Note: the PDK is modified. The flow below ran on ASAP7 with modified .lib files, in which the cells' delays, pin capacitances and power were randomly rescaled. The results are therefore not those of the original ASAP7. The other PDK files (.lef, .gds, wire RC) are unchanged.

## src/rtl/dist_search_ctrl.sv

```systemverilog
// Search controller: fetches NUM_CAND candidate matrices from the library RAM, runs each
// through the distance calculator and tracks the minimum dist2. Optional watchdog: DIST_TIMEOUT_EN.
`ifndef NUMBER_BITS
`define NUMBER_BITS 16
`endif

module dist_search_ctrl #(
  parameter int NUM_CAND  = 16,
  parameter int ADDR_BITS = 4
) (
  input  logic                               clk,
  input  logic                               reset,
  input  logic                               start,
  input  logic signed [`NUMBER_BITS-1:0]     mtx_target [0:1][0:1][0:1],
  output logic                               lib_rd,
  output logic        [ADDR_BITS-1:0]        lib_addr,
  output logic        [2:0]                  lib_entry,
  input  logic signed [`NUMBER_BITS-1:0]     lib_data,
  output logic signed [`NUMBER_BITS-1:0]     mtx_a [0:1][0:1][0:1],
  output logic signed [`NUMBER_BITS-1:0]     mtx_b [0:1][0:1][0:1],
  output logic                               dist_ready,
  input  logic        [2*(`NUMBER_BITS+3):0] dist2,
  input  logic                               dist_finished,
  output logic                               busy,
  output logic                               done,
  output logic        [ADDR_BITS-1:0]        best_idx,
  output logic        [2*(`NUMBER_BITS+3):0] best_dist2,
  output logic                               timeout_err
);
  localparam int NB = `NUMBER_BITS;
  localparam int DW = 2*(NB+3)+1;
  localparam logic [ADDR_BITS-1:0] LAST_IDX = ADDR_BITS'(NUM_CAND-1);

  typedef enum logic [2:0] {
    S_IDLE, S_FETCH, S_CAPT, S_FIRE, S_WAIT, S_CMP, S_DONE
  } state_t;

  typedef logic signed [NB-1:0] mtx_t [0:1][0:1][0:1];

  state_t               state_q, state_d;
  logic [ADDR_BITS-1:0] idx_q, idx_d;
  logic [2:0]           ent_q, ent_d;
  logic                 pend_q, pend_d;
  logic [2:0]           pend_ent_q, pend_ent_d;
  mtx_t                 mtx_a_q, mtx_a_d;
  mtx_t                 mtx_b_q, mtx_b_d;
  logic [DW-1:0]        dist_q, dist_d;
  logic [ADDR_BITS-1:0] best_idx_q, best_idx_d;
  logic [DW-1:0]        best_q, best_d;
  logic                 take;
`ifdef DIST_TIMEOUT_EN
  logic [3:0]           wd_q, wd_d;
  logic                 skip_q, skip_d;
  logic                 tmo_q, tmo_d;
`endif

  always_ff @(posedge clk or posedge reset) begin
    if (reset) begin
      state_q    <= S_IDLE;
      idx_q      <= '0;
      ent_q      <= '0;
      pend_q     <= 1'b0;
      pend_ent_q <= '0;
      mtx_a_q    <= '{default: '0};
      mtx_b_q    <= '{default: '0};
      dist_q     <= '0;
      best_idx_q <= '0;
      best_q     <= '1;
`ifdef DIST_TIMEOUT_EN
      wd_q       <= '0;
      skip_q     <= 1'b0;
      tmo_q      <= 1'b0;
`endif
    end else begin
      state_q    <= state_d;
      idx_q      <= idx_d;
      ent_q      <= ent_d;
      pend_q     <= pend_d;
      pend_ent_q <= pend_ent_d;
      mtx_a_q    <= mtx_a_d;
      mtx_b_q    <= mtx_b_d;
      dist_q     <= dist_d;
      best_idx_q <= best_idx_d;
      best_q     <= best_d;
`ifdef DIST_TIMEOUT_EN
      wd_q       <= wd_d;
      skip_q     <= skip_d;
      tmo_q      <= tmo_d;
`endif
    end
  end

  always_comb begin
    state_d    = state_q;
    idx_d      = idx_q;
    ent_d      = ent_q;
    mtx_a_d    = mtx_a_q;
    mtx_b_d    = mtx_b_q;
    dist_d     = dist_q;
    best_idx_d = best_idx_q;
    best_d     = best_q;
`ifdef DIST_TIMEOUT_EN
    wd_d       = wd_q;
    skip_d     = skip_q;
    tmo_d      = tmo_q;
    take       = !skip_q && (dist_q < best_q);
`else
    take       = (dist_q < best_q);
`endif
    // Library data trails its read strobe by one cycle; entry 7 therefore lands during CAPT.
    pend_d     = (state_q == S_FETCH);
    pend_ent_d = ent_q;
    if (pend_q) mtx_a_d[pend_ent_q[2]][pend_ent_q[1]][pend_ent_q[0]] = lib_data;

    unique case (state_q)
      S_IDLE: begin
        if (start) begin
          state_d    = S_FETCH;
          idx_d      = '0;
          ent_d      = '0;
          mtx_b_d    = mtx_target;
          best_d     = '1;
          best_idx_d = '0;
`ifdef DIST_TIMEOUT_EN
          tmo_d      = 1'b0;
`endif
        end
      end
      S_FETCH: begin
        ent_d = ent_q + 3'd1;
        if (ent_q == 3'd7) state_d = S_CAPT;
      end
      S_CAPT: state_d = S_FIRE;
      S_FIRE: begin
        state_d = S_WAIT;
`ifdef DIST_TIMEOUT_EN
        wd_d    = '0;
        skip_d  = 1'b0;
`endif
      end
      S_WAIT: begin
        if (dist_finished) begin
          dist_d  = dist2;
          state_d = S_CMP;
`ifdef DIST_TIMEOUT_EN
        end else if (wd_q == 4'd14) begin
          // Fifteenth silent WAIT cycle: abandon this candidate.
          skip_d  = 1'b1;
          tmo_d   = 1'b1;
          state_d = S_CMP;
        end else begin
          wd_d    = wd_q + 4'd1;
`endif
        end
      end
      S_CMP: begin
        if (take) begin
          best_d     = dist_q;
          best_idx_d = idx_q;
        end
        if (idx_q == LAST_IDX) begin
          state_d = S_DONE;
        end else begin
          idx_d   = idx_q + 1'b1;
          ent_d   = '0;
          state_d = S_FETCH;
        end
      end
      S_DONE:  state_d = S_IDLE;
      default: state_d = S_IDLE;
    endcase
  end

  assign lib_rd     = (state_q == S_FETCH);
  assign lib_addr   = idx_q;
  assign lib_entry  = ent_q;
  assign dist_ready = (state_q == S_FIRE);
  assign busy       = (state_q != S_IDLE);
  assign done       = (state_q == S_DONE);
  assign best_idx   = best_idx_q;
  assign best_dist2 = best_q;
  assign mtx_a      = mtx_a_q;
  assign mtx_b      = mtx_b_q;
`ifdef DIST_TIMEOUT_EN
  assign timeout_err = tmo_q;
`else
  assign timeout_err = 1'b0;
`endif

endmodule

```

## config.mk

```make
export PLATFORM = asap7
export DESIGN_NAME = dist_search_ctrl
export DESIGN_NICKNAME = d
export VERILOG_FILES = /design/src/rtl/dist_search_ctrl.sv
export SDC_FILE = /design/constraint.sdc
export NUM_CORES = 1
export LEC_CHECK = 0
export BC_NLDM_LIB_FILES = /design/modified/asap7sc7p5t_AO_RVT_FF_nldm_211120.lib /design/modified/asap7sc7p5t_INVBUF_RVT_FF_nldm_220122.lib /design/modified/asap7sc7p5t_OA_RVT_FF_nldm_211120.lib /design/modified/asap7sc7p5t_SIMPLE_RVT_FF_nldm_211120.lib /design/modified/asap7sc7p5t_SEQ_RVT_FF_nldm_220123.lib
export CELL_PAD_IN_SITES_DETAIL_PLACEMENT = 1
export CELL_PAD_IN_SITES_GLOBAL_PLACEMENT = 1
export CORE_MARGIN = 1
export CORE_UTILIZATION = 45
export CORNER = BC
export DETAILED_ROUTE_END_ITERATION = 10
export DONT_BUFFER_PORTS = 1
export PLACE_DENSITY = 0.85
export RECOVER_POWER = 50
export SYNTH_ARGS = -nofsm -noshare
export SYNTH_HDL_FRONTEND = slang
export SYNTH_SLANG_ARGS = --single-unit
```

## constraint.sdc

```tcl
# times in ps, capacitances in fF
create_clock -name clk -period 2440 [get_ports clk]
set_input_delay 244 -clock clk [delete_from_list [all_inputs] [get_ports clk]]
set_output_delay 244 -clock clk [all_outputs]
set_load 0.5 [all_outputs]
```

## asap7_excerpts/config.mk

```make
# Excerpt of asap7/config.mk
# The design's config.mk overrides what is set with ?=.
export DONT_USE_CELLS          = *x1p*_ASAP7* *xp*_ASAP7*
export DONT_USE_CELLS          += SDF* ICG*
export IO_PLACER_H             ?= M4
export IO_PLACER_V             ?= M5
export MIN_ROUTING_LAYER       ?= M2
export MIN_CLK_ROUTING_LAYER   ?= M4
export MAX_ROUTING_LAYER       ?= M7
```

## asap7_excerpts/tech.lef

```lef
# Excerpt of asap7/lef/asap7_tech_1x_201209.lef
LAYER M1
  TYPE ROUTING ;
  DIRECTION VERTICAL ;
  PITCH 0.036 ;
  WIDTH 0.018 ;
END M1
LAYER M2
  TYPE ROUTING ;
  DIRECTION HORIZONTAL ;
  WIDTH 0.018 ;
  PITCH 0.045 0.036 ;
END M2
LAYER M3
  TYPE ROUTING ;
  DIRECTION VERTICAL ;
  PITCH 0.036 ;
  WIDTH 0.018 ;
END M3
LAYER M4
  TYPE ROUTING ;
  DIRECTION HORIZONTAL ;
  PITCH 0.048 ;
  WIDTH 0.024 ;
END M4
LAYER M5
  TYPE ROUTING ;
  DIRECTION VERTICAL ;
  PITCH 0.048 ;
  WIDTH 0.024 ;
END M5
LAYER M6
  TYPE ROUTING ;
  DIRECTION HORIZONTAL ;
  PITCH 0.064 ;
  WIDTH 0.032 ;
END M6
LAYER M7
  TYPE ROUTING ;
  DIRECTION VERTICAL ;
  PITCH 0.064 ;
  WIDTH 0.032 ;
  TYPE ROUTING ;
  DIRECTION VERTICAL ;
END M7
# Excerpt of asap7/lef/asap7sc7p5t_28_R_1x_220121a.lef
SITE asap7sc7p5t
  CLASS CORE ;
  SIZE 0.054 BY 0.270 ;
END asap7sc7p5t
```

## asap7_excerpts/setRC.tcl

```tcl
# Excerpt of asap7/setRC.tcl
# Resistance in kohm and capacitance in fF, per um of wire. Final timing uses extracted values instead.
set_layer_rc -layer M2 -resistance 4.62311E-02 -capacitance 1.84542E-01
set_layer_rc -layer M3 -resistance 3.63251E-02 -capacitance 1.53955E-01
set_layer_rc -layer M4 -resistance 2.03083E-02 -capacitance 1.89434E-01
set_layer_rc -layer M5 -resistance 1.93005E-02 -capacitance 1.71593E-01
set_layer_rc -layer M6 -resistance 1.18619E-02 -capacitance 1.76146E-01
set_layer_rc -layer M7 -resistance 1.25311E-02 -capacitance 1.47030E-01
set_wire_rc -signal -resistance 3.23151E-02 -capacitance 1.73323E-01
set_wire_rc -clock -resistance 5.13971E-02 -capacitance 1.44549E-01
```

## asap7_excerpts/modified/cells.lib

```liberty
/* Modified .lib (not the original ASAP7 values) */
/* Excerpt of the modified library that the flow read. Cells: for some kinds of gate, the type with
   the most instances after synthesis (run 1). It also covers part of the worst setup path after
   synthesis (run 1). Some of that path's arcs have their delay table, with only the index points
   near the path's slews and loads. Of an arc's conditions, only those that set its delay on the
   path are kept. Further tables are examples, with their first few index points only. Units and
   nominal conditions, the same in each file, are given once. Everything else is left out. */
/* /design/modified/asap7sc7p5t_AO_RVT_FF_nldm_211120.lib (modified) */
library (asap7sc7p5t_AO_RVT_FF_nldm_211120) {
  delay_model : table_lookup;
  capacitive_load_unit (1,ff);
  leakage_power_unit : "1pW";
  time_unit : "1ps";
  voltage_unit : "1V";
  nom_voltage : 0.77;
  lu_table_template (delay_template_7x7_x1) {
    variable_1 : input_net_transition;
    variable_2 : total_output_net_capacitance;
  }
  cell (AO21x1_ASAP7_75t_R) {
    area : 0.08748;
    pin (Y) {
      direction : output;
      function : "(A1 * A2) + (B)";
      timing () {
        related_pin : "B";
        timing_sense : positive_unate;
        timing_type : combinational;
        when : "(!A1 * A2)";
        cell_rise (delay_template_7x7_x1) {
          index_1 ("20, 40");
          index_2 ("0.72, 1.44, 2.88");
          values ( \
            "14.7905, 17.0697, 21.2773", \
            "17.8026, 20.0918, 24.29" \
          );
        }
      }
    }
    pin (A1) {
      direction : input;
      capacitance : 0.849411;
      rise_capacitance : 0.849411;
      fall_capacitance : 0.837888;
    }
    pin (A2) {
      direction : input;
      capacitance : 0.868817;
      rise_capacitance : 0.868817;
      fall_capacitance : 0.868581;
    }
    pin (B) {
      direction : input;
      capacitance : 0.869214;
      rise_capacitance : 0.858741;
      fall_capacitance : 0.869214;
    }
  }
  cell (AOI21x1_ASAP7_75t_R) {
    area : 0.11664;
    leakage_power () {
      value : 33.125;
    }
    pin (Y) {
      direction : output;
      function : "(!A1 * !B) + (!A2 * !B)";
    }
    pin (A1) {
      direction : input;
      capacitance : 1.69851;
      rise_capacitance : 1.67589;
      fall_capacitance : 1.69851;
    }
    pin (A2) {
      direction : input;
      capacitance : 1.49298;
      rise_capacitance : 1.49171;
      fall_capacitance : 1.49298;
    }
    pin (B) {
      direction : input;
      capacitance : 1.70102;
      rise_capacitance : 1.70102;
      fall_capacitance : 1.69761;
    }
  }
}
/* /design/modified/asap7sc7p5t_INVBUF_RVT_FF_nldm_220122.lib (modified) */
library (asap7sc7p5t_INVBUF_RVT_FF_nldm_211120) {
  lu_table_template (delay_template_7x7_x1) {
    variable_1 : input_net_transition;
    variable_2 : total_output_net_capacitance;
  }
  cell (BUFx2_ASAP7_75t_R) {
    area : 0.0729;
    leakage_power () {
      value : 55.6663;
    }
    pin (Y) {
      direction : output;
      function : "A";
      timing () {
        related_pin : "A";
        timing_sense : positive_unate;
        timing_type : combinational;
        cell_rise (delay_template_7x7_x1) {
          index_1 ("5, 10, 20");
          index_2 ("1.44, 2.88");
          values ( \
            "12.448, 14.6914", \
            "13.9437, 16.1814", \
            "16.5945, 18.8182" \
          );
        }
      }
    }
    pin (A) {
      direction : input;
      capacitance : 0.634746;
      rise_capacitance : 0.634746;
      fall_capacitance : 0.634377;
    }
  }
  cell (INVx1_ASAP7_75t_R) {
    area : 0.04374;
    leakage_power () {
      value : 11.7418;
    }
    pin (Y) {
      direction : output;
      function : "!A";
      timing () {
        related_pin : "A";
        timing_sense : negative_unate;
        timing_type : combinational;
        cell_fall (delay_template_7x7_x1) {
          index_1 ("10, 20");
          index_2 ("1.44, 2.88");
          values ( \
            "10.0003, 14.3258", \
            "12.8019, 18.0922" \
          );
        }
      }
    }
    pin (A) {
      direction : input;
      capacitance : 0.704227;
      rise_capacitance : 0.704188;
      fall_capacitance : 0.704227;
    }
  }
}
/* /design/modified/asap7sc7p5t_OA_RVT_FF_nldm_211120.lib (modified) */
library (asap7sc7p5t_OA_RVT_FF_nldm_211120) {
  lu_table_template (delay_template_7x7_x1) {
    variable_1 : input_net_transition;
    variable_2 : total_output_net_capacitance;
  }
  power_lut_template (power_template_7x7_x1) {
    variable_1 : input_transition_time;
    variable_2 : total_output_net_capacitance;
  }
  cell (OA21x2_ASAP7_75t_R) {
    area : 0.10206;
    leakage_power () {
      value : 43.8054;
    }
    pin (Y) {
      direction : output;
      function : "(A1 * B) + (A2 * B)";
      timing () {
        related_pin : "A1";
        timing_sense : positive_unate;
        timing_type : combinational;
        cell_rise (delay_template_7x7_x1) {
          index_1 ("5, 10, 20");
          index_2 ("1.44, 2.88");
          values ( \
            "13.5709, 15.7666", \
            "14.839, 17.0352", \
            "17.2702, 19.4438" \
          );
        }
      }
      internal_power () {
        related_pin : "B";
        when : "(!A1 * A2)";
        rise_power (power_template_7x7_x1) {
          index_1 ("5, 10");
          index_2 ("1.44, 2.88");
          values ( \
            "0.289641, 0.303045", \
            "0.281771, 0.294285" \
          );
        }
      }
    }
    pin (A1) {
      direction : input;
      capacitance : 0.902801;
      rise_capacitance : 0.890775;
      fall_capacitance : 0.902801;
    }
    pin (A2) {
      direction : input;
      capacitance : 0.946795;
      rise_capacitance : 0.946795;
      fall_capacitance : 0.946695;
    }
    pin (B) {
      direction : input;
      capacitance : 0.929029;
      rise_capacitance : 0.929029;
      fall_capacitance : 0.918708;
    }
  }
}
/* /design/modified/asap7sc7p5t_SIMPLE_RVT_FF_nldm_211120.lib (modified) */
library (asap7sc7p5t_SIMPLE_RVT_FF_nldm_250407) {
  lu_table_template (delay_template_7x7) {
    variable_1 : input_net_transition;
    variable_2 : total_output_net_capacitance;
  }
  power_lut_template (power_template_7x7) {
    variable_1 : input_transition_time;
    variable_2 : total_output_net_capacitance;
  }
  cell (AND2x2_ASAP7_75t_R) {
    area : 0.08748;
    cell_leakage_power : 63.9726;
    leakage_power () {
      value : 63.9726;
    }
    pin (Y) {
      direction : output;
      function : "(A * B)";
      timing () {
        related_pin : "A";
        timing_sense : positive_unate;
        timing_type : combinational;
        cell_rise (delay_template_7x7) {
          index_1 ("5, 10");
          index_2 ("1.44, 2.88, 5.76");
          values ( \
            "17.5918, 20.604, 25.8001", \
            "18.766, 21.7753, 26.9646" \
          );
        }
      }
    }
    pin (A) {
      direction : input;
      capacitance : 0.695598;
      rise_capacitance : 0.695598;
      fall_capacitance : 0.68171;
    }
    pin (B) {
      direction : input;
      capacitance : 0.709724;
      rise_capacitance : 0.708651;
      fall_capacitance : 0.709724;
    }
  }
  cell (MAJx2_ASAP7_75t_R) {
    area : 0.13122;
    cell_leakage_power : 55.6009;
    leakage_power () {
      value : 55.6009;
    }
    pin (Y) {
      direction : output;
      function : "(A * B) + (A * C) + (B * C)";
      timing () {
        related_pin : "A";
        timing_sense : positive_unate;
        timing_type : combinational;
        cell_rise (delay_template_7x7) {
          index_1 ("5, 10");
          index_2 ("1.44, 2.88, 5.76");
          values ( \
            "15.5736, 17.983, 22.1049", \
            "16.9271, 19.3328, 23.4446" \
          );
        }
      }
    }
    pin (A) {
      direction : input;
      capacitance : 0.89112;
      rise_capacitance : 0.89112;
      fall_capacitance : 0.890707;
    }
    pin (B) {
      direction : input;
      capacitance : 1.68844;
      rise_capacitance : 1.67353;
      fall_capacitance : 1.68844;
    }
    pin (C) {
      direction : input;
      capacitance : 1.45403;
      rise_capacitance : 1.45059;
      fall_capacitance : 1.45403;
    }
  }
  cell (NAND2x1_ASAP7_75t_R) {
    area : 0.08748;
    cell_leakage_power : 54.0369;
    leakage_power () {
      value : 54.0369;
    }
    pin (Y) {
      direction : output;
      function : "(!A) + (!B)";
      timing () {
        related_pin : "A";
        timing_sense : negative_unate;
        timing_type : combinational;
        cell_rise (delay_template_7x7) {
          index_1 ("10, 20");
          index_2 ("0.72, 1.44");
          values ( \
            "8.07882, 9.81105", \
            "10.5731, 12.6342" \
          );
        }
      }
      internal_power () {
        related_pin : "B";
        rise_power (power_template_7x7) {
          index_1 ("5, 10");
          index_2 ("0.72, 1.44, 2.88");
          values ( \
            "0.486905, 0.532345, 0.573921", \
            "0.444086, 0.48351, 0.529365" \
          );
        }
      }
    }
    pin (A) {
      direction : input;
      capacitance : 1.28399;
      rise_capacitance : 1.28399;
      fall_capacitance : 1.24392;
    }
    pin (B) {
      direction : input;
      capacitance : 1.28585;
      rise_capacitance : 1.28394;
      fall_capacitance : 1.28585;
    }
  }
  cell (NOR2x1_ASAP7_75t_R) {
    area : 0.08748;
    cell_leakage_power : 16.5142;
    leakage_power () {
      value : 16.5142;
    }
    pin (Y) {
      direction : output;
      function : "(!A * !B)";
      timing () {
        related_pin : "A";
        timing_sense : negative_unate;
        timing_type : combinational;
        cell_rise (delay_template_7x7) {
          index_1 ("5, 10");
          index_2 ("0.72, 1.44, 2.88");
          values ( \
            "7.34494, 9.38989, 13.3896", \
            "8.66425, 10.7745, 14.7941" \
          );
        }
      }
    }
    pin (A) {
      direction : input;
      capacitance : 1.07855;
      rise_capacitance : 1.04222;
      fall_capacitance : 1.07855;
    }
    pin (B) {
      direction : input;
      capacitance : 1.09315;
      rise_capacitance : 1.09315;
      fall_capacitance : 1.09121;
    }
  }
  cell (OR2x2_ASAP7_75t_R) {
    area : 0.08748;
    cell_leakage_power : 49.1275;
    leakage_power () {
      value : 49.1275;
    }
    pin (Y) {
      direction : output;
      function : "(A) + (B)";
    }
    pin (A) {
      direction : input;
      capacitance : 0.752096;
      rise_capacitance : 0.735579;
      fall_capacitance : 0.752096;
    }
    pin (B) {
      direction : input;
      capacitance : 0.749375;
      rise_capacitance : 0.749375;
      fall_capacitance : 0.748627;
    }
  }
  cell (OR3x1_ASAP7_75t_R) {
    area : 0.08748;
    pin (Y) {
      direction : output;
      function : "(A) + (B) + (C)";
      timing () {
        related_pin : "C";
        timing_sense : positive_unate;
        timing_type : combinational;
        cell_fall (delay_template_7x7) {
          index_1 ("10, 20, 40");
          index_2 ("0.72, 1.44, 2.88");
          values ( \
            "24.5527, 27.6063, 32.6736", \
            "26.5789, 29.6185, 34.6881", \
            "29.6147, 32.7546, 37.9706" \
          );
        }
      }
    }
    pin (A) {
      direction : input;
      capacitance : 0.85634;
      rise_capacitance : 0.85634;
      fall_capacitance : 0.854732;
    }
    pin (B) {
      direction : input;
      capacitance : 0.803275;
      rise_capacitance : 0.787913;
      fall_capacitance : 0.803275;
    }
    pin (C) {
      direction : input;
      capacitance : 0.846611;
      rise_capacitance : 0.829444;
      fall_capacitance : 0.846611;
    }
  }
  cell (TIEHIx1_ASAP7_75t_R) {
    area : 0.04374;
    cell_leakage_power : 0.467017;
    leakage_power () {
      value : 0.467017;
    }
    pin (H) {
      direction : output;
      function : "1";
    }
  }
  cell (XOR2x2_ASAP7_75t_R) {
    area : 0.16038;
    cell_leakage_power : 55.202;
    leakage_power () {
      value : 55.202;
    }
    pin (Y) {
      direction : output;
      function : "(A * !B) + (!A * B)";
      timing () {
        related_pin : "A";
        timing_sense : non_unate;
        timing_type : combinational;
        cell_rise (delay_template_7x7) {
          index_1 ("5, 10, 20");
          index_2 ("1.44, 2.88, 5.76");
          values ( \
            "25.818, 28.7075, 33.6262", \
            "27.458, 30.3521, 35.2698", \
            "30.3102, 33.2067, 38.1275" \
          );
        }
      }
    }
    pin (A) {
      direction : input;
      capacitance : 1.13524;
      rise_capacitance : 1.04734;
      fall_capacitance : 1.13524;
    }
    pin (B) {
      direction : input;
      capacitance : 1.23318;
      rise_capacitance : 1.23318;
      fall_capacitance : 1.22573;
    }
  }
}
/* /design/modified/asap7sc7p5t_SEQ_RVT_FF_nldm_220123.lib (modified) */
library (asap7sc7p5t_SEQ_RVT_FF_nldm_220123) {
  lu_table_template (delay_template_7x7) {
    variable_1 : input_net_transition;
    variable_2 : total_output_net_capacitance;
  }
  power_lut_template (passive_power_template_7x1) {
    variable_1 : input_transition_time;
  }
  cell (DFFASRHQNx1_ASAP7_75t_R) {
    area : 0.37908;
    leakage_power () {
      value : 70.5483;
    }
    pin (QN) {
      direction : output;
      function : "IQN";
      timing () {
        related_pin : "CLK";
        timing_sense : non_unate;
        timing_type : rising_edge;
        cell_rise (delay_template_7x7) {
          index_1 ("5, 10, 20");
          index_2 ("0.72, 1.44");
          values ( \
            "49.8743, 54.6423", \
            "51.9197, 56.7013", \
            "55.5752, 60.3574" \
          );
        }
      }
    }
    pin (CLK) {
      direction : input;
      capacitance : 0.538373;
      rise_capacitance : 0.538373;
      fall_capacitance : 0.538165;
      internal_power () {
        when : "(!D * !RESETN * !SETN * !QN)";
        rise_power (passive_power_template_7x1) {
          index_1 ("5, 10, 20");
          values ( \
            "0.471645, 0.464821, 0.458211" \
          );
        }
      }
    }
    pin (D) {
      direction : input;
      capacitance : 0.667069;
      rise_capacitance : 0.667069;
      fall_capacitance : 0.663947;
    }
    pin (RESETN) {
      direction : input;
      capacitance : 0.859113;
      rise_capacitance : 0.859113;
      fall_capacitance : 0.856324;
    }
    pin (SETN) {
      direction : input;
      capacitance : 1.24597;
      rise_capacitance : 1.24346;
      fall_capacitance : 1.24597;
    }
    ff (IQN,IQNN) {
      clear : "!SETN";
      clocked_on : "CLK";
      next_state : "!D";
      preset : "!RESETN";
    }
  }
}
```

The following results are with the modified .lib, not the original.
## Yosys cells after proc, flatten, opt, wreduce, memory -nomap -nowiden

Index checks and enable logic that the tools add are counted.

| operators by class | value |
|---|---|
| multiply operators | 0 |
| $lt $le $gt $ge | 7 |
| reductions and logical operators | 13 |
| add/subtract/negate cells | 2 |
| equality and inequality tests | 13 |
| bitwise gates (word level) | 3 |
| divide/modulo/power cells | 0 |
| shifts and indexed selects | 0 |
| multiplexer cells | 23 |

Operators with widths:

| operator | number |
|---|---|
| $bwmux 128 | 1 |
| $mux 39 | 2 |
| $pmux 39 s2 | 1 |
| $demux 64 s1 | 1 |
| $mux 64 | 1 |
| $lt 39x39->1 | 1 |
| $demux 32 s1 | 1 |
| $mux 32 | 1 |
| $mux 3 | 6 |
| $pmux 3 s6 | 1 |
| $demux 16 s1 | 1 |
| $mux 16 | 1 |
| $pmux 4 s2 | 2 |
| $eq 3x3->1 const B | 4 |
| $mux 4 | 3 |
| $reduce_and 3->1 | 4 |
| $pmux 3 s3 | 1 |
| $ne 2x2->1 const B | 4 |
| $eq 3x2->1 const B | 2 |
| $ge 2x2->1 const B | 3 |
| $lt 2x1->1 const B | 3 |
| $not 1->2 | 3 |
| $reduce_bool 3->1 | 2 |
| $add 4x1->4 const B | 1 |
| 8 further kinds | 11 |

| storage, ports and cells | value |
|---|---|
| bits in latches | 0 |
| word-level logic and storage cells | 85 |
| bits of input ports | 187 |
| bits in read-only memories | 0 |
| bits in registers | 352 |
| memories | 0 |
| bits in writable memories | 0 |

## Logic depth before layout (Yosys ltp)

Gate-level depths: netlist (run 1).

| depth | value |
|---|---|
| depth after elaboration | 10 |
| gate-level depth with buffers | 10 |
| mapped depth without buffers | 8 |

## Worst setup path before layout (run 1)

No wires, ideal clock.

| timing path | value |
|---|---|
| path kind | input to register |
| from | input start |
| to | register idx_q[2] (netlist: lib_addr[2]) |
| path buffers | 0 |
| arrival time | 366.9 ps |
| setup slack | 2053.0 ps |
| library setup time | 20.1 ps |
| stages | 6 |
| cells stage by stage | AND2x2 -> AO21x1 -> INVx1 -> OR3x1 -> OR3x1 -> NAND2x1 |

| on the way | value |
|---|---|
| longest elaborated chain between the ends | 2 |

Ends and longest elaborated chain:

| element | RTL line | RTL |
|---|---|---|
| start, declared | 13 | `input logic start,` |
| $ne 2x2->1 (no line) | n/a |  |
| $reduce_and 3->1 (no line) | n/a |  |
| end signal, assigned | 76 | `idx_q <= idx_d;` |
| end, declared | 41 | `logic [ADDR_BITS-1:0] idx_q, idx_d;` |

No other way between the ends.
A chain may end at the register's enable or synchronous reset.

## Use of the excerpt's cells after synthesis (run 1)

Instances and area:

| library cell | number | area of all instances (um^2) |
|---|---|---|
| DFFASRHQNx1 | 352 | 133.436 |
| INVx1 | 318 | 13.909 |
| OA21x2 | 302 | 30.822 |
| NAND2x1 | 176 | 15.396 |
| OR2x2 | 138 | 12.072 |
| BUFx2 | 98 | 7.144 |
| AND2x2 | 55 | 4.811 |
| AOI21x1 | 42 | 4.899 |
| AO21x1 | 23 | 2.012 |
| XOR2x2 | 21 | 3.368 |
| OR3x1 | 19 | 1.662 |
| NOR2x1 | 5 | 0.437 |
| MAJx2 | 3 | 0.394 |
| TIEHIx1 | 1 | 0.044 |
| other types (21) | 112 | 13.005 |
| all cells | 1665 | 243.413 |

## Slew, load and delay along the worst setup path after synthesis (run 1)

No wires, ideal clock.

| start of the path | value |
|---|---|
| path kind | input to register |
| arrival at the input port | 244.0 ps |

Arcs:

| library cell | timing arc | edges | slew at the input (ps) | load (fF) | arc delay (ps) | arrival at the output (ps) |
|---|---|---|---|---|---|---|
| AND2x2 | A to Y | rise to rise | 0.0 | 4.34 | 22.1 | 266.1 |
| AO21x1 | B to Y | rise to rise | 20.6 | 1.55 | 17.5 | 283.5 |
| INVx1 | A to Y | rise to fall | 13.4 | 2.58 | 14.6 | 298.2 |
| OR3x1 | C to Y | fall to fall | 19.5 | 1.94 | 31.3 | 329.5 |
| OR3x1 | C to Y | fall to fall | 18.3 | 1.24 | 28.4 | 357.9 |
| NAND2x1 | A to Y | fall to rise | 14.1 | 0.67 | 9.0 | 366.9 |

| end of the path | value |
|---|---|
| arrival time | 366.9 ps |
| required time | 2419.9 ps |
| setup slack | 2053.0 ps |

The following results are with the modified .lib, not the original.
==> out/qor.yml, run 1 <==
floorplanning:
  die_w_um: 25.3
  die_h_um: 25.3
  initial_core_util_pct: 45.7
  io_pins: 498
  coreArea_um2: 533
  row_count: 85
  die_area_um2: 638
worst_setup_path:
  rr_startpoint: "state_q[1]"
  path_max_fanout: 97
  crit_path_max_incr_delay_ps: 203
  r2r-end: "mtx_b[3]"
  rr_worst_depth: 5
  worst_setup_path_end_kind: "async pin"
  crit_chain: "INVx1 -> BUFx2 -> BUFx3"
  start_kind: "primary input"
  required_ps: 2483
  r2r_setup_slack_ps: 1903
  cp.arrival_ps: 749
  critPathKind: "primary input to async pin"
  cpMaxStageDelayCell: "INVx1"
timing:
  worstMarginPinSlew_ps: 587
  max_freq_mhz: 1420
  setup_viol: 0
  setup_ws_ps: 1735
  maxSlewViolCount: 387
  fin_crit_sh_pct: 28.9
  rsz0062_at_grt: "no"
  maxSlewHeadroom_pct: -83.5
  hold_viol: 0
  post-route-min-period_ps: 705
  finalClockSkew_ps: 8.68
  setup_tns_ps: 0
min_path:
  hold-path-endpoint: "mtx_a[65]"
  whs_path_depth: 2
  worstHoldStart: "mtx_a[65]"
  hp-class: "flop to flop"
finish:
  fin_cells: 2128
  diodes: 0
  num-nets-final: 2133
  fillCellCount: 3364
  syn2layout_area_growth_pct: 8.55
  layout-drive-gt1-share_pct: 30.3
clock_tree:
  cts_root_buf: "BUFx8"
  cts_buffer_depth: 3
  cts_resized: 0
  clk_pin_slew_worst_paths_ps: 14
  cts_setup_buffers: 0
  cts_tree: "built"
  clkLatencyLatePin_ps: 71
  cts_made_buffers: 18
  hold_buffers: 0
  ctsHtreeMaxLevel: 1
  cts.sinks: 352
global_routing:
  overflow: 0
  use_m4_pct: 5.12
  grt_max_degree: 117
  grtUsageTotal_pct: 10.5
  busiest_layer: "M3"
  grt_pass1_wl_um: 8560
  grt_pass1_vias: 14600
  grtUsagem3_pct: 21.2
  grtUsagem2_pct: 21.2
logic_synthesis:
  synth-async-reset-ratio_pct: 100
  syn-cell-area_um2: 243
  synth_area_leaders: "DFFASRHQNx1, OA21x2, NAND2x1"
  syn_area_per_cell_um2: 0.146
  yosys_warnings: 1
  synth_ff_type: "DFFASRHQNx1"
  yosysUniqueCellTypes: 35
  netlist.area_leader.share_pct: 54.8
  yosys.area.top_type: "DFFASRHQNx1"
  ys_top_cells_by_count: "DFFASRHQNx1, INVx1, OA21x2"
  postSynthRegisterBits: 352
  netlist_instances: 1665
  ys_seq_area_share_pct: 54.8
  yosysMostFrequentCell: "DFFASRHQNx1"
detailed_routing:
  drtAntennaViolNets: 0
  avgRoutedWirePerCell_um: 2.71
  routed_wirelength_um: 5780
  vias: 15500
  drc: 0
  drtIter0Drc: 343
  wl_m3_um: 2760
  viasPerCell: 7.27
  wl_m2_um: 1830
  firstDrtPassIters: 5
  m4_length_um: 737
placement:
  pre_cts_ws_ps: 1935
  gp_congestion: 0.618
  post-place-cells: 2096
  portBuffers: 0
  dpl.hpwl_um: 4290
power:
  power_leakage_nw: 58.5
  power_density_nw_per_um2: 4580
  total_power_mw: 1.21
  peakVddDrop_uv: 1040
run_status:
  violations: "capacitance limit, slew limit"
  outcome: "finished, violations left"
flow_run:
  cap_violations: 5
[cells in the final DEF (no fill, tap or decap), types with 2 or more instances in the layout]
cell         instances
BUFx8                5
OR4x1                6
AO21x1              23
AO221x1              5
OA221x2              2
INVx1              318
BUFx2               18
AOI21x1             42
AND2x2              55
INVx3                3
OR3x1               19
AND3x1               5
OR5x1                5
NOR2x1               5
OA22x2               8
AO22x1               2
INVx2                2
AND4x1              46
NAND2x1            176
OA21x2             302
MAJx2                3
DFFASRHQNx1        352
BUFx16f             16
OR2x2              138
TIEHIx1            352
XOR2x2              21
XNOR2x2              7
BUFx3                2
OAI22x1              3
OA211x2              6
OAI21x1              2
[registers in the layout, indices dropped and copies added, names as in the netlist]
name / count
lib_addr: 4
lib_entry: 3
pend_ent_q: 3
mtx_a: 128
best_idx: 4
best_dist2: 39
mtx_b: 128
state_q: 3
pend_q: 1
dist_q: 39
[metrics by stage]
step	utilization [%]	cell area [µm²]	hold WS [ps]
5_1_grt	49.6	264	59.9
3_5_place_dp	48.3	258	57.8
4_1_cts	49.7	265	58.4
6_report	49.6	264	58.1
3_3_place_gp	48.3	258	57.8
2_1_floorplan	-	259	55.8
[layout make-up]
cell class | count | area [µm²] | share of cell area [%]
timing repair buffer | 16 | 1.27 | 0.480
clock inverter | 5 | 0.627 | 0.237
sequential | 352 | 133 | 50.5
clock buffer | 27 | 6.60 | 2.50
tie | 353 | 15.4 | 5.84
inverter | 320 | 14.0 | 5.31
multi-input combinational | 885 | 87.9 | 33.3
tap | 170 | 4.96 | 1.88
[cell families (layout without fill, tap and decap cells)]
group	count (synthesis)	after routing	synth area share, %
compound gates	397	397	17.3
buf+inv	426	368	9.04
fa+ha+maj	3	3	0.162
xor+xnor	28	28	1.84
simple gates	457	457	16.8
flops	352	352	54.8
other cells	2	353	0.0359
[where the power goes]
group	leakage, nW	internal (mW)	switching [mW]
logic	38.6	0.269	0.193
registers	15.7	0.512	0.0805
clock network	4.22	0.0759	0.0787
[layer usage]
layer  part of all wire [%]  vias to the layer above
M4                       13                      386
M1                        -                     5370
M5                      7.7                        8
M2                       32                     8599
M6                        0                        6
M7                        0                        -
M3                       48                     1098
[worst max-delay path: cells and delay by family]
| kind | cells | cell delay [ps] |
|---|---|---|
| buffers and inverters | 3 | 443 |
[how the worst max path moves through the flow]
stage / startpoint / endpoint / slack [ps] / cells after the start
after detailed placement: reset / best_dist2[23] / 1935 / 3
after global placement: reset / best_dist2[23] / 1933 / 3
after global routing: reset / best_dist2[25] / 1709 / 3
after CTS: state_q[2] / dist_ready / 1935 / 3
after floorplan: reset / best_dist2[0] / 832 / 1
final: reset / best_dist2[25] / 1735 / 3
(Power assumes the default switching activity.)
==> inputs of run 2 (changes only) <==
--- a/config.mk
+++ b/config.mk
@@ -5,6 +5,7 @@
 export SDC_FILE = /design/constraint.sdc
 export NUM_CORES = 1
 export LEC_CHECK = 0
+export ABC_AREA = 1
 export BC_NLDM_LIB_FILES = /design/modified/asap7sc7p5t_AO_RVT_FF_nldm_211120.lib /design/modified/asap7sc7p5t_INVBUF_RVT_FF_nldm_220122.lib /design/modified/asap7sc7p5t_OA_RVT_FF_nldm_211120.lib /design/modified/asap7sc7p5t_SIMPLE_RVT_FF_nldm_211120.lib /design/modified/asap7sc7p5t_SEQ_RVT_FF_nldm_220123.lib
 export CELL_PAD_IN_SITES_DETAIL_PLACEMENT = 1
 export CELL_PAD_IN_SITES_GLOBAL_PLACEMENT = 1
==> constraint.sdc (replaced) <==
# times in ps, capacitances in fF
create_clock -name clk -period 690 [get_ports clk]
set_input_delay 69 -clock clk [delete_from_list [all_inputs] [get_ports clk]]
set_output_delay 69 -clock clk [all_outputs]
set_load 0.5 [all_outputs]
The following results are with the modified .lib, not the original.
==> out/qor.yml, run 2 <==
worst_setup_path:
  required_ps: 730  # -1753 ps
  path_max_fanout: 84  # -13%
  start_kind: "primary input"
  rr_worst_depth: 9  # +4
  critPathKind: "primary input to async pin"
  worst_setup_path_end_kind: "async pin"
  cp.arrival_ps: 548  # -201 ps
logic_synthesis:
  synth_ff_type: "DFFASRHQNx1"
  yosys_warnings: 1  # unchanged
  postSynthRegisterBits: 352  # unchanged
  synth-async-reset-ratio_pct: 100  # unchanged
  yosysMostFrequentCell: "DFFASRHQNx1"
  syn-cell-area_um2: 255  # +4.6%
  ys_top_cells_by_count: "DFFASRHQNx1, INVx1, NOR2x1"
  netlist_instances: 1793  # +7.7%
  synth_area_leaders: "DFFASRHQNx1, NOR2x1, AO21x1"
  yosys.area.top_type: "DFFASRHQNx1"
  ys_seq_area_share_pct: 52.4  # -2.4 points
  syn_area_per_cell_um2: 0.142  # -2.8%
  yosysUniqueCellTypes: 35  # unchanged
  netlist.area_leader.share_pct: 52.4  # -2.4 points
timing:
  worstMarginPinSlew_ps: 438  # -149 ps
  setup_tns_ps: 0  # unchanged
  hold_viol: 0  # unchanged
  finalClockSkew_ps: 7.62  # -1.06 ps
  post-route-min-period_ps: 507
  holdWs_ps: 6.20  # -51.9 ps
  maxSlewHeadroom_pct: -36.9  # +47 points
  max_freq_mhz: 1970
  rsz0062_at_grt: "no"
  maxSlewViolCount: 121  # -69%
  setup_viol: 0  # unchanged
  fin_crit_sh_pct: 73.5
flow_run:
  cap_violations: 2  # -3
finish:
  mostFrequentLayoutCells: "DFFASRHQNx1, TIEHIx1, INVx1, NOR2x1, AO21x1"
  fillCellCount: 3634  # +8.0%
  fin_util_pct: 51.6  # +2.0 points
  multi_input_area_um2: 97.5  # +11%
  syn2layout_area_growth_pct: 13.0
  regArea_um2: 133  # unchanged
  layout-drive-gt1-share_pct: 14.2  # -16 points
  num-nets-final: 2427  # +14%
  diodes: 0  # unchanged
detailed_routing:
  drc: 0  # unchanged
  avgRoutedWirePerCell_um: 2.76  # +1.8%
  vias: 17100  # +11%
  drtIter0Drc: 456  # +33%
  firstDrtPassIters: 4  # -1
  drtAntennaViolNets: 0  # unchanged
  routed_wirelength_um: 6700  # +16%
  viasPerCell: 7.06  # -2.9%
run_status:
  violations: "capacitance limit, slew limit"
  outcome: "finished, violations left"
floorplanning:
  io_pins: 498  # unchanged
  row_count: 87  # +2.4%
  initial_core_util_pct: 45.6  # about the same
  die_area_um2: 665  # +4.3%
  die_w_um: 25.8  # +2.1%
  die_h_um: 25.8  # +2.1%
  coreArea_um2: 558  # +4.7%
clock_tree:
  cts.sinks: 352  # unchanged
  cts_resized: 0  # unchanged
  clkLatencyLatePin_ps: 70  # about the same
  cts_root_buf: "BUFx8"
  clk_pin_slew_worst_paths_ps: 15  # about the same
  ctsHtreeMaxLevel: 1  # unchanged
  cts_made_buffers: 19  # +1
  cts_buffer_depth: 3  # unchanged
  cts_tree: "built"
  hold_buffers: 148  # +148
  cts_setup_buffers: 0  # unchanged
global_routing:
  overflow: 0  # unchanged
  grt_pass1_wl_um: 9850  # +15%
  grt_max_degree: 136  # +16%
  grt_pass1_vias: 16200  # +11%
  grtUsageTotal_pct: 11.8  # +1.3 points
power:
  total_power_mw: 4.82  # +300%
  peakVddDrop_uv: 4270  # +310%
  power_leakage_nw: 60.3  # +3.0%
  power_density_nw_per_um2: 16700  # +270%
placement:
  portBuffers: 0  # unchanged
  gp_congestion: 0.586  # -5.2%
  dpl.hpwl_um: 4710  # +9.9%
min_path:
  hp-class: "primary input to flop"
  whs_path_depth: 2  # unchanged
==> run 2: cell count changes after synthesis, sizes merged, moves of 23 or more <==
cell,previous run,this run
XNOR2,7,30
NAND3,0,47
AND4,46,0
NAND2,177,214
AOI21,42,9
INV,320,368
NOR2,5,311
AO21,23,283
AND2,55,3
OA21,302,31
OR2,138,0
==> run 2: cell families (layout without fill, tap and decap cells) <==
family | Yosys count | count (layout) | share of synthesized area [%]
AOI/OAI and AO/OA | 341 | 341 | 12.3
xor gates and xnor gates | 36 | 36 | 2.30
and+or+nand+nor | 603 | 603 | 23.4
adders and majority gates | 6 | 6 | 0.309
other | 2 | 353 | 0.0343
DFF | 352 | 352 | 52.4
buffers and inverters | 453 | 560 | 9.32
==> run 2: worst paths after layout <==
kind	slack, ps	endpoint	startpoint
max	183	best_dist2[2]	reset
min	6	dist_q[10]	dist2[10]
max reg2reg	193	best_dist2[2]	state_q[0]
min reg2reg	57	best_dist2[0]	dist_q[0]
max in group clk	193	best_dist2[2]	state_q[0]
min in group asynchronous	91	mtx_b[38]	reset
==> run 2: critical path: stages <==
cell and delay, ps:
BUFx2 10, INVx1 169, BUFx2 138, BUFx2 95
==> run 2: final cells by class <==
class	instances	share of cell area (%)
clock buffer	28	2.56
multi-input combinational	986	33.9
sequential	352	46.4
inverter	368	5.71
tie	353	5.36
tap	174	1.76
clock inverter	4	0.228
timing repair buffer	160	4.13
==> run 2: where the power goes <==
part	total [mW]	internal [mW]	leakage, nW	switching, mW
Combinational	2.03	0.981	40.4	1.05
Clock	0.591	0.304	4.76	0.287
Sequential	2.19	1.88	15.1	0.311
Total	4.82	3.17	60.3	1.65
==> run 2: per-stage QoR <==
step | cells | setup WS (ps) | cell area [µm²]
6_report | 2425 | 183 | 288
5_1_grt | 2425 | 151 | 288
4_1_cts | 2424 | 237 | 288
3_5_place_dp | 2244 | 239 | 269
3_3_place_gp | 2244 | 241 | 269
2_1_floorplan | 2144 | 158 | 270
==> run 2: layer usage <==
layer	vias to the layer above	routed length (µm)	GRT usage, %
M3	1399	3360	25.1
M4	368	969	5.75
M6	0	0	0
M7	-	0	0
M1	5879	-	-
M2	9469	1960	23.1
M5	4	416	3.73
==> inputs of run 3 (changes only) <==
==> constraint.sdc (replaced) <==
# times in ps, capacitances in fF
create_clock -name clk -period 500 [get_ports clk]
set_input_delay 50 -clock clk [delete_from_list [all_inputs] [get_ports clk]]
set_output_delay 50 -clock clk [all_outputs]
set_load 0.5 [all_outputs]
The following results are with the modified .lib, not the original.
==> out/qor.yml, run 3 (synthesized netlist as in run 2, its figures left out) <==
finish:
  syn2layout_area_growth_pct: 22.6
  regArea_um2: 133  # unchanged
  mostFrequentLayoutCells: "BUFx2, DFFASRHQNx1, TIEHIx1, INVx1, NOR2x1"
  layout_commonest_cell: "BUFx2"
  diodes: 0  # unchanged
  layout-drive-gt1-share_pct: 25.3  # +11 points
  num-nets-final: 2761  # +14%
  final_cell_area_um2: 312  # +8.5%
  multi_input_area_um2: 97.5  # unchanged
  fillCellCount: 3908  # +7.5%
run_status:
  violations: "capacitance limit, slew limit"
  outcome: "finished, violations left"
global_routing:
  grtUsageTotal_pct: 14.4  # +2.6 points
  grt_pass1_wl_um: 11800  # +20%
  overflow: 0  # unchanged
  grt_max_degree: 150  # +10%
  grt_pass1_vias: 18500  # +14%
worst_setup_path:
  worst_setup_path_end_kind: "async pin"
  critPathKind: "primary input to async pin"
  cp.arrival_ps: 480  # -68 ps
  start_kind: "primary input"
  required_ps: 555  # -175 ps
  path_max_fanout: 149  # +77%
flow_run:
  cap_violations: 1  # -1
clock_tree:
  clk_pin_slew_worst_paths_ps: 16  # about the same
  cts_root_buf: "BUFx8"
  cts_made_buffers: 19  # unchanged
  cts_buffer_depth: 3  # unchanged
  cts.sinks: 352  # unchanged
  cts_tree: "built"
  clkLatencyLatePin_ps: 71  # about the same
  cts_setup_buffers: 0  # unchanged
  ctsHtreeMaxLevel: 1  # unchanged
power:
  power_density_nw_per_um2: 22600  # +35%
  switching_share_pct: 35.5  # +1.2 points
  power.internal_mw: 4.56  # +44%
  pwr-share-seq_pct: 43.3  # -2.2 points
  p_sw_mw: 2.51  # +52%
  power_leakage_nw: 69.9  # +16%
  p_clk_share_pct: 11.4  # -0.9 points
  peakVddDrop_uv: 4940  # +16%
  combPwrFrac_pct: 45.3  # +3.1 points
min_path:
  hp-class: "primary input to flop"
timing:
  finalClockSkew_ps: 8.46  # +0.839 ps
  maxSlewHeadroom_pct: -128  # -91 points
  setup_viol: 0  # unchanged
  max_freq_mhz: 2350
  worstMarginPinSlew_ps: 728  # +290 ps
  hold_viol: 0  # unchanged
  maxSlewViolCount: 171  # +41%
  rsz0062_at_grt: "no"
  fin_crit_sh_pct: 84.9
  setup_tns_ps: 0  # unchanged
  post-route-min-period_ps: 425
floorplanning:
  coreArea_um2: 558  # unchanged
  io_pins: 498  # unchanged
  row_count: 87  # unchanged
  die_w_um: 25.8  # unchanged
  die_area_um2: 665  # unchanged
  initial_core_util_pct: 45.6  # unchanged
  die_h_um: 25.8  # unchanged
detailed_routing:
  wl_m3_um: 4510  # +34%
  viasPerCell: 7.17  # +1.6%
  routed_wirelength_um: 8410  # +26%
  firstDrtPassIters: 4  # unchanged
  wl_m2_um: 2290  # +17%
  drc: 0  # unchanged
  avgRoutedWirePerCell_um: 3.05  # +10%
  drtIter0Drc: 440  # -3.5%
  drtAntennaViolNets: 0  # unchanged
  vias: 19800  # +16%
  m4_length_um: 1100  # +14%
placement:
  gp_congestion: 0.598  # +2.1%
  dpl.hpwl_um: 4700  # -0.34%
  placed_area_um2: 270  # +0.21%
  portBuffers: 0  # unchanged
[run 3: cell types whose count changed in the layout (fill, tap and decap cells not counted)]
| cell | previous run | this run |
|---|---|---|
| CKINVDCx16 | 0 | 1 |
| INVx4 | 1 | 2 |
| INVx3 | 1 | 4 |
| BUFx12 | 4 | 0 |
| INVx6 | 2 | 0 |
| CKINVDCx6p67 | 1 | 0 |
| BUFx2 | 154 | 484 |
| INVx5 | 0 | 1 |
| BUFx6f | 2 | 7 |
| CKINVDCx8 | 0 | 1 |
[run 3: final cells by class]
| class | count | area share, % |
|---|---|---|
| flip-flops and latches | 352 | 42.7 |
| multi-input cells | 986 | 31.2 |
| repair buffers | 494 | 11.7 |
| inverters | 368 | 5.27 |
| tie cells | 353 | 4.94 |
| clock buffers | 25 | 2.08 |
| well taps | 174 | 1.62 |
| clock inverters | 8 | 0.397 |
[run 3: path summary, 6_finish.rpt]
check                               start             to  slack [ps]  cells past startpoint
hold reg to reg              lib_entry[1]  pend_ent_q[1]          61                      1
max in group clk               state_q[2]      mtx_b[69]          99                      7
min in group asynchronous           reset      mtx_b[54]         109                      4
hold / removal             mtx_target[95]      mtx_b[95]         0.9                      3
setup / recovery                    reset  best_dist2[9]          75                      5
setup reg to reg               state_q[2]      mtx_b[69]          99                      7
[run 3: repair_timing]
item	CTS	global route
hold endpoints to repair	302	31
hold buffers	457	23
resized for setup	0	0
[run 3: per-layer routing]
layer	vias up	part of all wire (%)	global-route usage [%]
M1	6548	-	-
M2	11000	27	26.5
M3	1825	54	33.0
M4	433	13	5.73
M5	4	6.0	4.40
M6	2	0	0
M7	-	0.024	0
[run 3: metrics by stage]
stage	setup slack [ps]	total power, mW	util, %	cells	hold slack, ps
detailed placement	144	5.78	48.3	2247	49.7
floorplan	97.9	5.46	-	2144	49.5
global route	61.9	7.21	56.0	2760	-1.12
global placement	150	5.72	48.3	2247	49.7
finish	75.3	7.07	56.0	2760	0.920
CTS	142	6.89	55.7	2737	-3.71
[run 3: power by group through the flow]
stage,logic [mW],registers (mW),clock network [mW]
finish,3.21,3.06,0.805
floorplan,2.47,3.00,0
CTS,3.08,3.02,0.795
detailed placement,2.73,3.05,0
global placement,2.68,3.03,0
global route,3.30,3.08,0.830
[run 3: critical path, stage by stage]
cell and delay [ps]:
BUFx2 10, BUFx2 12, BUFx2 13, INVx2 224, BUFx2 92
